$ cat src/rtl/mem_arb_pkg.sv
// Shared types and constants for the round-robin RAM arbiter (mem_arbiter).
// Lock-related types are only used when MEM_ARB_LOCK_EN is defined.
package mem_arb_pkg;

  localparam int DATA_W = 32;
  localparam int MASK_W = 4;

  typedef logic [1:0] master_idx_t;

  typedef struct packed {
    logic        valid;
    master_idx_t idx;
  } rd_tag_t;

  typedef enum logic {
    UNLOCKED = 1'b0,
    LOCKED   = 1'b1
  } lock_state_t;

endpackage

$ cat src/rtl/mem_arbiter_rr_picker.sv
// rr_picker: combinational rotate-priority encoder. The search starts at
// last_winner+1 and wraps; it returns a one-hot grant plus the winner index.
module rr_picker
  import mem_arb_pkg::*;
#(
  parameter int NUM_MASTERS = 2
) (
  input  logic [NUM_MASTERS-1:0] req,
  input  master_idx_t            last_winner,
  output logic [NUM_MASTERS-1:0] gnt,
  output master_idx_t            win_idx,
  output logic                   any_gnt
);

  // Outer loop walks the priority offsets; inner loop finds the master at that offset.
  always_comb begin
    gnt     = '0;
    win_idx = '0;
    any_gnt = 1'b0;
    for (int off = 0; off < NUM_MASTERS; off++) begin
      for (int m = 0; m < NUM_MASTERS; m++) begin
        if (!any_gnt && req[m] && (m == (int'(last_winner) + 1 + off) % NUM_MASTERS)) begin
          any_gnt = 1'b1;
          gnt[m]  = 1'b1;
          win_idx = master_idx_t'(m);
        end
      end
    end
  end

endmodule

$ cat src/rtl/mem_arbiter.sv
// mem_arbiter: round-robin sharing of a single-port word RAM between masters,
// with tagged read return. Define MEM_ARB_LOCK_EN to add the m_lock_i bus lock.
module mem_arbiter
  import mem_arb_pkg::*;
#(
  parameter int NUM_MASTERS = 2,
  parameter int ADDR_W      = 15,
  parameter int RD_LATENCY  = 1
) (
  input  logic                                   clk,
  input  logic                                   reset_i,
  input  logic [NUM_MASTERS-1:0]                 m_req_i,
  input  logic [NUM_MASTERS-1:0]                 m_we_i,
  input  logic [NUM_MASTERS-1:0][ADDR_W-1:0]     m_addr_i,
  input  logic [NUM_MASTERS-1:0][DATA_W-1:0]     m_wdata_i,
  input  logic [NUM_MASTERS-1:0][MASK_W-1:0]     m_wmask_i,
`ifdef MEM_ARB_LOCK_EN
  input  logic [NUM_MASTERS-1:0]                 m_lock_i,
`endif
  output logic [NUM_MASTERS-1:0]                 m_gnt_o,
  output logic [NUM_MASTERS-1:0]                 m_rvalid_o,
  output logic [DATA_W-1:0]                      m_rdata_o,
  output logic                                   mem_sel_o,
  output logic                                   mem_we_o,
  output logic [ADDR_W-1:0]                      mem_addr_o,
  output logic [DATA_W-1:0]                      mem_wdata_o,
  output logic [MASK_W-1:0]                      mem_wmask_o,
  input  logic [DATA_W-1:0]                      mem_rdata_i
);

  master_idx_t            last_winner_reg;
  master_idx_t            last_winner_next;
  logic [NUM_MASTERS-1:0] req_eff;
  logic [NUM_MASTERS-1:0] pick_gnt;
  master_idx_t            pick_idx;
  logic                   pick_any;
  rd_tag_t                new_tag;
  rd_tag_t                tail_tag;

  rr_picker #(
    .NUM_MASTERS(NUM_MASTERS)
  ) u_picker (
    .req         (req_eff),
    .last_winner (last_winner_reg),
    .gnt         (pick_gnt),
    .win_idx     (pick_idx),
    .any_gnt     (pick_any)
  );

`ifdef MEM_ARB_LOCK_EN
  lock_state_t            lock_state_reg;
  lock_state_t            lock_state_next;
  master_idx_t            lock_owner_reg;
  master_idx_t            lock_owner_next;
  logic [NUM_MASTERS-1:0] owner_mask;
  logic                   owner_req;
  logic                   owner_lock;
  logic                   win_lock;
  logic                   idle_release;

  always_comb begin
    owner_mask = '0;
    for (int i = 0; i < NUM_MASTERS; i++) begin
      owner_mask[i] = (lock_owner_reg == master_idx_t'(i));
    end
  end

  assign owner_req  = |(m_req_i & owner_mask);
  assign owner_lock = |(m_lock_i & owner_mask);
  assign win_lock   = |(m_lock_i & pick_gnt);

  // While locked the picker only ever sees the owner's request.
  assign req_eff = m_req_i & {NUM_MASTERS{reset_i}} &
                   ((lock_state_reg == LOCKED) ? owner_mask : {NUM_MASTERS{1'b1}});

  always_comb begin
    lock_state_next = lock_state_reg;
    lock_owner_next = lock_owner_reg;
    idle_release    = 1'b0;
    case (lock_state_reg)
      UNLOCKED: begin
        if (pick_any && win_lock) begin
          lock_state_next = LOCKED;
          lock_owner_next = pick_idx;
        end
      end
      LOCKED: begin
        if (pick_any) begin
          if (!win_lock) lock_state_next = UNLOCKED;
        end else if (!owner_req && !owner_lock) begin
          lock_state_next = UNLOCKED;
          idle_release    = 1'b1;
        end
      end
      default: lock_state_next = UNLOCKED;
    endcase

    if (pick_any)          last_winner_next = pick_idx;
    else if (idle_release) last_winner_next = lock_owner_reg;
    else                   last_winner_next = last_winner_reg;
  end

  always_ff @(posedge clk) begin
    if (!reset_i) begin
      lock_state_reg <= UNLOCKED;
      lock_owner_reg <= '0;
    end else begin
      lock_state_reg <= lock_state_next;
      lock_owner_reg <= lock_owner_next;
    end
  end
`else
  assign req_eff = m_req_i & {NUM_MASTERS{reset_i}};

  always_comb begin
    last_winner_next = pick_any ? pick_idx : last_winner_reg;
  end
`endif

  always_ff @(posedge clk) begin
    if (!reset_i) last_winner_reg <= master_idx_t'(NUM_MASTERS - 1);
    else          last_winner_reg <= last_winner_next;
  end

  always_comb begin
    mem_we_o    = 1'b0;
    mem_addr_o  = '0;
    mem_wdata_o = '0;
    mem_wmask_o = '0;
    for (int i = 0; i < NUM_MASTERS; i++) begin
      if (pick_gnt[i]) begin
        mem_we_o    = m_we_i[i];
        mem_addr_o  = m_addr_i[i];
        mem_wdata_o = m_wdata_i[i];
        mem_wmask_o = m_wmask_i[i];
      end
    end
  end

  assign mem_sel_o = pick_any;
  assign m_gnt_o   = pick_gnt;

  always_comb begin
    new_tag.valid = pick_any & ~mem_we_o;
    new_tag.idx   = pick_idx;
  end

  // Read-tag shift register, one stage per cycle of RAM read latency.
  for (genvar gi = 0; gi < RD_LATENCY; gi++) begin : g_tag
    rd_tag_t tag_reg;
    if (gi == 0) begin : g_head
      always_ff @(posedge clk) begin
        if (!reset_i) tag_reg <= '0;
        else          tag_reg <= new_tag;
      end
    end else begin : g_body
      always_ff @(posedge clk) begin
        if (!reset_i) tag_reg <= '0;
        else          tag_reg <= g_tag[gi-1].tag_reg;
      end
    end
  end

  assign tail_tag = g_tag[RD_LATENCY-1].tag_reg;

  // Gated by reset so a read in flight when reset drops never surfaces.
  always_comb begin
    m_rvalid_o = '0;
    for (int i = 0; i < NUM_MASTERS; i++) begin
      m_rvalid_o[i] = reset_i & tail_tag.valid & (tail_tag.idx == master_idx_t'(i));
    end
  end

  assign m_rdata_o = mem_rdata_i;

endmodule
$ cat config.mk
export PLATFORM = ihp-sg13g2
export DESIGN_NAME = mem_arbiter
export DESIGN_NICKNAME = d
export VERILOG_FILES = /design/src/rtl/mem_arb_pkg.sv /design/src/rtl/mem_arbiter_rr_picker.sv /design/src/rtl/mem_arbiter.sv
export SDC_FILE = /design/constraint.sdc
export NUM_CORES = 1
export LEC_CHECK = 0
export BUFFER_PORTS_ARGS = -buffer_cell sg13g2_buf_1
export CORE_MARGIN = 22
export CORE_UTILIZATION = 34
export DETAILED_ROUTE_END_ITERATION = 10
export PLACE_DENSITY = 0.95
export SYNTH_ARGS = -nofsm -noshare
export SYNTH_HDL_FRONTEND = slang
export SYNTH_SLANG_ARGS = --single-unit
export TNS_END_PERCENT = 10
$ cat constraint.sdc
create_clock -name clk -period 0.95 [get_ports clk]
set_input_delay 0.19 -clock clk [delete_from_list [all_inputs] [get_ports clk]]
set_output_delay 0.19 -clock clk [all_outputs]
set_load 0.005 [all_outputs]
$ cat ihp-sg13g2_excerpts/config.mk
# Excerpt of ihp-sg13g2/config.mk
# The design's config.mk overrides what is set with ?=.
export DONT_USE_CELLS += \
sg13g2_lgcp_1 \
sg13g2_sighold \
sg13g2_slgcp_1 \
sg13g2_dfrbp_2
export CORE_MARGIN ?= 17.5
export PLACE_DENSITY ?= 0.65
export MIN_ROUTING_LAYER    ?= Metal2
export MAX_ROUTING_LAYER    ?= Metal5
$ cat ihp-sg13g2_excerpts/tech.lef
# Excerpt of ihp-sg13g2/lef/sg13g2_tech.lef
LAYER Metal1
  TYPE ROUTING ;
  DIRECTION HORIZONTAL ;
  PITCH 0.42 ;
  WIDTH 0.16 ;
END Metal1
LAYER Metal2
  TYPE ROUTING ;
  DIRECTION VERTICAL ;
  PITCH 0.48 ;
  WIDTH 0.20 ;
END Metal2
LAYER Metal3
  TYPE ROUTING ;
  DIRECTION HORIZONTAL ;
  PITCH 0.42 ;
  WIDTH 0.20 ;
END Metal3
LAYER Metal4
  TYPE ROUTING ;
  DIRECTION VERTICAL ;
  PITCH 0.48 ;
  WIDTH 0.20 ;
END Metal4
LAYER Metal5
  TYPE ROUTING ;
  DIRECTION HORIZONTAL ;
  PITCH 0.42 ;
  WIDTH 0.20 ;
END Metal5
# Excerpt of ihp-sg13g2/lef/sg13g2_stdcell.lef
SITE CoreSite
  CLASS CORE ;
  SIZE 0.48 BY 3.78 ;
END CoreSite
$ cat ihp-sg13g2_excerpts/setRC.tcl
# Excerpt of ihp-sg13g2/setRC.tcl
# kohm/um and pF/um, for estimates until the routed wires are extracted.
set_layer_rc -layer Metal2 -resistance 2.53519E-03 -capacitance 1.69121E-04
set_layer_rc -layer Metal3 -resistance 1.54329E-03 -capacitance 1.82832E-04
set_layer_rc -layer Metal4 -resistance 6.31424E-04 -capacitance 1.66454E-04
set_layer_rc -layer Metal5 -resistance 6.84051E-04 -capacitance 8.57431E-05
set_wire_rc -signal -resistance 2.07259E-03 -capacitance 1.73072E-04
set_wire_rc -clock -resistance 2.48603E-03 -capacitance 1.44812E-04
$ cat ihp-sg13g2_excerpts/cells.lib
/* Parts of the Liberty data used for synthesis and timing (excerpt, values as in the source). It
   holds, for a selection of cell families, the type with the most instances after synthesis. It
   also covers part of the worst setup path after layout. Delay tables are given for some arcs of
   that path, cut to the rows and columns near its slews and loads. Of an arc's conditions, only
   those that set its delay on the path are kept. Other cells, attributes and tables are omitted. */
/* ihp-sg13g2/lib/sg13g2_stdcell_typ_1p20V_25C.lib */
library (sg13g2_stdcell_typ_1p20V_25C) {
  delay_model : table_lookup;
  capacitive_load_unit (1,pf);
  leakage_power_unit : "1pW";
  time_unit : "1ns";
  voltage_unit : "1V";
  nom_temperature : 25;
  nom_voltage : 1.2;
  operating_conditions (sg13g2_stdcell_typ_1p20V_25C) {
    process : 1;
    temperature : 25;
    voltage : 1.2;
  }
  lu_table_template (TIMING_DELAY_7x7ds1) {
    variable_1 : input_net_transition;
    variable_2 : total_output_net_capacitance;
  }
  cell (sg13g2_buf_1) {
    area : 7.2576;
    cell_leakage_power : 110.317;
    pin (X) {
      direction : "output";
      function : "A";
      max_capacitance : 0.3;
    }
    pin (A) {
      direction : "input";
      capacitance : 0.00226339;
    }
  }
  cell (sg13g2_buf_16) {
    area : 45.36;
    pin (X) {
      direction : "output";
      function : "A";
      max_capacitance : 4.8;
      timing () {
        related_pin : "A";
        timing_sense : positive_unate;
        timing_type : combinational;
        cell_rise (TIMING_DELAY_7x7ds1) {
          index_1 ("0.0186, 0.0966, 0.174");
          index_2 ("0.001, 0.3744");
          values ( \
            "0.0559696, 0.129942", \
            "0.09361, 0.168776", \
            "0.118026, 0.195208" \
          );
        }
      }
    }
    pin (A) {
      direction : "input";
      capacitance : 0.0170499;
    }
  }
  cell (sg13g2_buf_2) {
    area : 9.072;
    pin (X) {
      direction : "output";
      function : "A";
      max_capacitance : 0.6;
      timing () {
        related_pin : "A";
        timing_sense : positive_unate;
        timing_type : combinational;
        cell_rise (TIMING_DELAY_7x7ds1) {
          index_1 ("0.0186, 0.0966");
          index_2 ("0.001, 0.0468");
          values ( \
            "0.0560683, 0.126202", \
            "0.0935084, 0.164723" \
          );
        }
      }
    }
    pin (A) {
      direction : "input";
      capacitance : 0.00261926;
    }
  }
  cell (sg13g2_buf_8) {
    area : 23.5872;
    pin (X) {
      direction : "output";
      function : "A";
      max_capacitance : 2.4;
      timing () {
        related_pin : "A";
        timing_sense : positive_unate;
        timing_type : combinational;
        cell_rise (TIMING_DELAY_7x7ds1) {
          index_1 ("0.0186, 0.0966, 0.174");
          index_2 ("0.001, 0.1872");
          values ( \
            "0.0558704, 0.128711", \
            "0.0936785, 0.167695", \
            "0.118276, 0.194256" \
          );
        }
      }
    }
    pin (A) {
      direction : "input";
      capacitance : 0.00856578;
    }
  }
  cell (sg13g2_dfrbpq_1) {
    area : 48.9888;
    cell_leakage_power : 510.516;
    pin (Q) {
      direction : "output";
      function : "IQ";
      max_capacitance : 0.3;
    }
    pin (CLK) {
      direction : "input";
      capacitance : 0.00276968;
    }
    pin (D) {
      direction : "input";
      capacitance : 0.00141962;
    }
    pin (RESET_B) {
      direction : "input";
      capacitance : 0.00508666;
    }
    ff (IQ,IQN) {
      clear : "RESET_B'";
      clocked_on : "CLK";
      next_state : "D";
    }
  }
  cell (sg13g2_dfrbpq_2) {
    area : 50.8032;
    pin (Q) {
      direction : "output";
      function : "IQ";
      max_capacitance : 0.6;
      timing () {
        related_pin : "CLK";
        timing_sense : non_unate;
        timing_type : rising_edge;
        cell_fall (TIMING_DELAY_7x7ds1) {
          index_1 ("0.0186, 0.0966");
          index_2 ("0.001, 0.0468");
          values ( \
            "0.166796, 0.229169", \
            "0.204373, 0.266674" \
          );
        }
      }
    }
    pin (CLK) {
      direction : "input";
      capacitance : 0.00277906;
    }
    pin (D) {
      direction : "input";
      capacitance : 0.00142328;
    }
    pin (RESET_B) {
      direction : "input";
      capacitance : 0.00513072;
    }
    ff (IQ,IQN) {
      clear : "RESET_B'";
      clocked_on : "CLK";
      next_state : "D";
    }
  }
  cell (sg13g2_inv_1) {
    area : 5.4432;
    cell_leakage_power : 63.0032;
    pin (Y) {
      direction : "output";
      function : "!(A)";
      max_capacitance : 0.3;
    }
    pin (A) {
      direction : "input";
      capacitance : 0.00286745;
    }
  }
  cell (sg13g2_nand2_2) {
    area : 10.8864;
    pin (Y) {
      direction : "output";
      function : "!(A*B)";
      max_capacitance : 0.6;
      timing () {
        related_pin : "A";
        timing_sense : negative_unate;
        timing_type : combinational;
        cell_rise (TIMING_DELAY_7x7ds1) {
          index_1 ("0.0186, 0.0966, 0.174");
          index_2 ("0.001, 0.0468");
          values ( \
            "0.0204448, 0.0866931", \
            "0.0389719, 0.129352", \
            "0.0479238, 0.162963" \
          );
        }
      }
    }
    pin (A) {
      direction : "input";
      capacitance : 0.00559162;
    }
    pin (B) {
      direction : "input";
      capacitance : 0.00571313;
    }
  }
  cell (sg13g2_nand4_1) {
    area : 10.8864;
    cell_leakage_power : 91.5718;
    pin (Y) {
      direction : "output";
      function : "!(A*B*C*D)";
      max_capacitance : 0.3;
      timing () {
        related_pin : "A";
        timing_sense : negative_unate;
        timing_type : combinational;
        cell_fall (TIMING_DELAY_7x7ds1) {
          index_1 ("0.0186, 0.0966");
          index_2 ("0.001, 0.0234");
          values ( \
            "0.0571422, 0.23621", \
            "0.0832838, 0.269501" \
          );
        }
      }
    }
    pin (A) {
      direction : "input";
      capacitance : 0.00287103;
    }
    pin (B) {
      direction : "input";
      capacitance : 0.00301034;
    }
    pin (C) {
      direction : "input";
      capacitance : 0.00302907;
    }
    pin (D) {
      direction : "input";
      capacitance : 0.00299934;
    }
  }
  cell (sg13g2_o21ai_1) {
    area : 9.072;
    cell_leakage_power : 126.64;
    pin (Y) {
      direction : "output";
      function : "!((A1+A2)*B1)";
      max_capacitance : 0.3;
      timing () {
        related_pin : "B1";
        timing_sense : negative_unate;
        timing_type : combinational;
        when : "(!A1 * A2)";
        cell_rise (TIMING_DELAY_7x7ds1) {
          index_1 ("0.0966, 0.174");
          index_2 ("0.001, 0.0234");
          values ( \
            "0.049992, 0.147256", \
            "0.0625123, 0.18345" \
          );
        }
      }
    }
    pin (A1) {
      direction : "input";
      capacitance : 0.00337155;
    }
    pin (A2) {
      direction : "input";
      capacitance : 0.0033406;
    }
    pin (B1) {
      direction : "input";
      capacitance : 0.00320963;
    }
  }
}
# Use of the excerpt's cells after synthesis
[synth_cell_usage]
columns = ["cell_type", "n", "total_area_um2"]
rows = [
  ["o21ai_1", 56, 508.0],
  ["nand4_1", 53, 577.0],
  ["buf_1", 39, 283.0],
  ["buf_2", 11, 99.8],
  ["buf_16", 5, 226.8],
  ["buf_8", 4, 94.3],
  ["inv_1", 4, 21.8],
  ["dfrbpq_1", 3, 147.0],
  ["nand2_2", 1, 10.9],
  ["other types (8)", 66, 535.2],
  ["total", 242, 2503.9],
]

# Slew, load and delay along the final worst setup path
# With extracted wires. A load is pins plus wire; the timer also models wire resistance, so a delay can differ from the table's value at that load.
[layout_launch]
kind = "register to output"
launch_clk_at_ns = 0.1535
[layout_path_arcs]
columns = ["cell_type", "arc", "edge_in_out", "wire_delay_in_ns", "input_transition_ns", "fanout", "output_load_pF", "cell_delay_ns", "out_arrival_ns"]
rows = [
  ["dfrbpq_2", "CLK -> Q", "rise -> fall", 0.0000, 0.0262, 3, 0.0164, 0.1913, 0.3448],
  ["nand2_2", "A -> Y", "fall -> rise", 0.0003, 0.0380, 3, 0.0219, 0.0579, 0.4030],
  ["buf_8", "A -> X", "rise -> rise", 0.0002, 0.0637, 2, 0.0390, 0.0925, 0.4957],
  ["buf_16", "A -> X", "rise -> rise", 0.0006, 0.0335, 8, 0.0779, 0.0780, 0.5743],
  ["buf_16", "A -> X", "rise -> rise", 0.0014, 0.0327, 8, 0.0344, 0.0693, 0.6450],
  ["nand4_1", "A -> Y", "rise -> fall", 0.0003, 0.0228, 1, 0.0058, 0.0968, 0.7421],
  ["o21ai_1", "B1 -> Y", "fall -> rise", 0.0000, 0.1024, 1, 0.0059, 0.0727, 0.8148],
  ["buf_2", "A -> X", "rise -> rise", 0.0001, 0.0952, 1, 0.0134, 0.1121, 0.9270],
]
[layout_path_end]
arrival_time_ns = 0.9273
required_ns = 0.7600
path_slack_ns = -0.1673

==> results.cfg <==
[finish]
antenna_cells = 0
fin_area_mm2 = 0.00408
syn2layout_area_growth_pct = 62.8
nets = 560
drive_above_1_share_pct = 15.0
stdcell_count = 419
largest_register_ffs = 2

[global_routing]
grt_max_degree = 9
grtUsageTotal_pct = 8.21
grt_pass1_wl_mm = 15.7
overflow = 0
grt_busiest_layer = Metal2
grt_pass1_vias = 2154
grtUsagemetal4_pct = 0.109
antenna_found_initial = 0
metal3_usage_pct = 11.6
use_metal2_pct = 22.5

[floorplanning]
dieArea_mm2 = 0.0169
rows = 22
die_h_um = 130
ios = 229
fp.dieW_um = 130
start_util_pct = 35.2
tapCellCount = 0
coreArea_mm2 = 0.00711

[critical_path]
worst_setup_path_start_kind = flip-flop
critPathBufInv = 4
worst_setup_path_end_kind = output port
cpLargestDelayFamily = buffers and inverters
critPathLaunch = last_winner_reg[0]
r2r_start = last_winner_reg[0]
crit_fanout = 8
path_cells = nand2_2, buf_8, buf_16, buf_16, nand4_1, o21ai_1, buf_2
worstSetupPathType = flip-flop to output port
path_common_cell = buf_16
cp.required_ps = 760
worst_path_largest_cell_delay_ps = 190
cp.arrival_ps = 930
cpMaxStageDelayCell = dfrbpq_2

[clock_tree]
numCtsBuffers = 3
clock_latency_ps = 150
cts_tree = built
clock_sinks = 3
clockBufferDepth = 2
cts_htree_levels = 1
ctsHoldBuffers = 0
clkTransAtPathRegs_ps = 30
root_buffer = buf_4

[drt]
routed_wl_mm = 10.7
post_drt_wl_per_cell_um = 25.6
drtIter0Drc = 163
wl_metal4_um = 592
ant_nets = 0
num_vias = 2356
vias_per_cell = 5.62
dr.pass1.iters = 5
wl_metal2_mm = 5.89
drc = 0
wl_metal3_mm = 4.26

[logic_synthesis]
ys_seq_elements = 3
synth_cell_type_count = 17
syn-cell-area_mm2 = 0.00250
yosysWarnings = 1
synth.area.top_cells = nand4_1, o21ai_1, nand2_1
netlist.area_leader.share_pct = 23.0
yosysTopAreaCell = nand4_1
ys_seq_area_share_pct = 5.87
synth_area_per_cell_um2 = 10.3
synth_cells = 242

[sta]
min_period_ps = 1120
drv_fanout = 0
rsz0062_at_grt = true
maxSlewHeadroom_pct = 93.9
slew_viol_final = 0
timing.final.ws_setup_ps = -167
worstMarginPinSlew_ps = 152
setup-tns-final_ps = -6810
clock.fmax_ghz = 0.895
hold_viol = 0
clock_skew_ps = 1.02
setup_violations = 54
finalCritPeriodShare_pct = 118

[power_and_ir_drop]
leakagePower_nw = 223
combPwrFrac_pct = 65.7
seqPwrFrac_pct = 18.0
p_sw_share_pct = 35.0
power.density_mw_per_mm2 = 247
max-vdd-ir-drop_mv = 3.51
power.switching_mw = 0.352
p_total_mw = 1.01
pwr-share-clk_pct = 16.3
internal-power_mw = 0.654

[hold_path]
hold_class = primary input to flip-flop
min_from = m_we_i[1]

[place]
place.port_buffers = 164
placed_cells = 411
postPlaceCellArea_mm2 = 0.00381
gp_congestion = 0.607
dp_hpwl_mm = 9.54

[run_status]
violations = negative setup slack
status = complete, but fails checks

[run]
drv_cap = 0
==> power by group through the flow <==
stage / registers, mW / logic [mW] / clock network, mW
after floorplan: 0.180 / 0.333 / 0
after global placement: 0.181 / 0.567 / 0
after detailed placement: 0.181 / 0.593 / 0
after CTS: 0.181 / 0.651 / 0.168
after global routing: 0.182 / 0.715 / 0.178
final: 0.181 / 0.661 / 0.164
==> cells in the mapped netlist <==
cell type and number:
inv_2 1, o21ai_1 56, dfrbpq_1 3, buf_16 5
buf_2 11, nor2_1 1, nand4_1 53, nand2_1 53
nor3_1 1, and3_1 3, buf_8 4, inv_1 4
tiehi 1, buf_1 39, nand2_2 1, buf_4 5
nand2b_1 1
==> worst reg2reg max path, stage delays in order, from the launching register on <==
cell,delay (ps)
dfrbpq_2,200
nand2_2,80
buf_8,100
buf_16,80
buf_1,70
o21ai_1,50
nand2_1,70
==> metrics by stage <==
stage          setup slack, ps  utilization [%]  hold WS, ps
6_report                  -167             57.4          255
3_3_place_gp             -77.4             53.5          369
5_1_grt                   -232             57.4          268
4_1_cts                   -164             57.1          243
3_5_place_dp              -329             53.7          380
2_1_floorplan              153                -          322
==> per-layer routing <==
layer	share of wire [%]	up-vias
Metal2	55	1041
Metal3	40	130
Metal4	5.5	0
Metal1	-	1185
Metal5	0	-
==> cells by family (layout without fill, tap and decap cells) <==
group                  after synthesis  after routing  synth area share [%]
other                                1              3                 0.290
AND/OR/NAND/NOR                    113            113                  41.4
flip-flops                           3              3                  5.87
buffers and inverters               69            244                  32.2
AO/OA/AOI/OAI                       56             56                  20.3
==> cell usage in the layout, fill, tap and decap left out, types with 2 or more instances in the layout <==
master	netlist	layout
o21ai_1	56	56
and3_1	3	3
tiehi	1	3
inv_1	4	5
buf_1	39	178
dfrbpq_1	3	2
buf_16	5	6
buf_4	5	5
buf_8	4	17
nand2_1	53	53
buf_2	11	32
nand4_1	53	53
==> repair_timing <==
item / 4_1_cts / 5_1_grt
gates resized for setup: 30 / 7
pin swaps: 22 / 5
endpoints found under the setup margin: 55 / 54
setup buffers: 4 / 0
==> final cells by class <==
class,instances,area (um^2)
Clock buffer,3,43.5
Timing Repair Buffer,235,2280
Tie cell,3,21.8
Inverter,5,29.0
Fill cell,409,3030
Sequential cell,3,149
Multi-Input combinational cell,169,1540
Clock inverter,1,5.44
==> final timing paths <==
check / to / slack (ps) / depth (start not counted)
worst max-delay path: mem_wdata_o[26] / -170 / 7
worst min-delay path: g_tag[0].tag_reg[2] / 250 / 4
worst max register to register: last_winner_reg[0] / 190 / 6
worst min register to register: last_winner_reg[0] / 440 / 3
(Power assumes the default switching activity.)
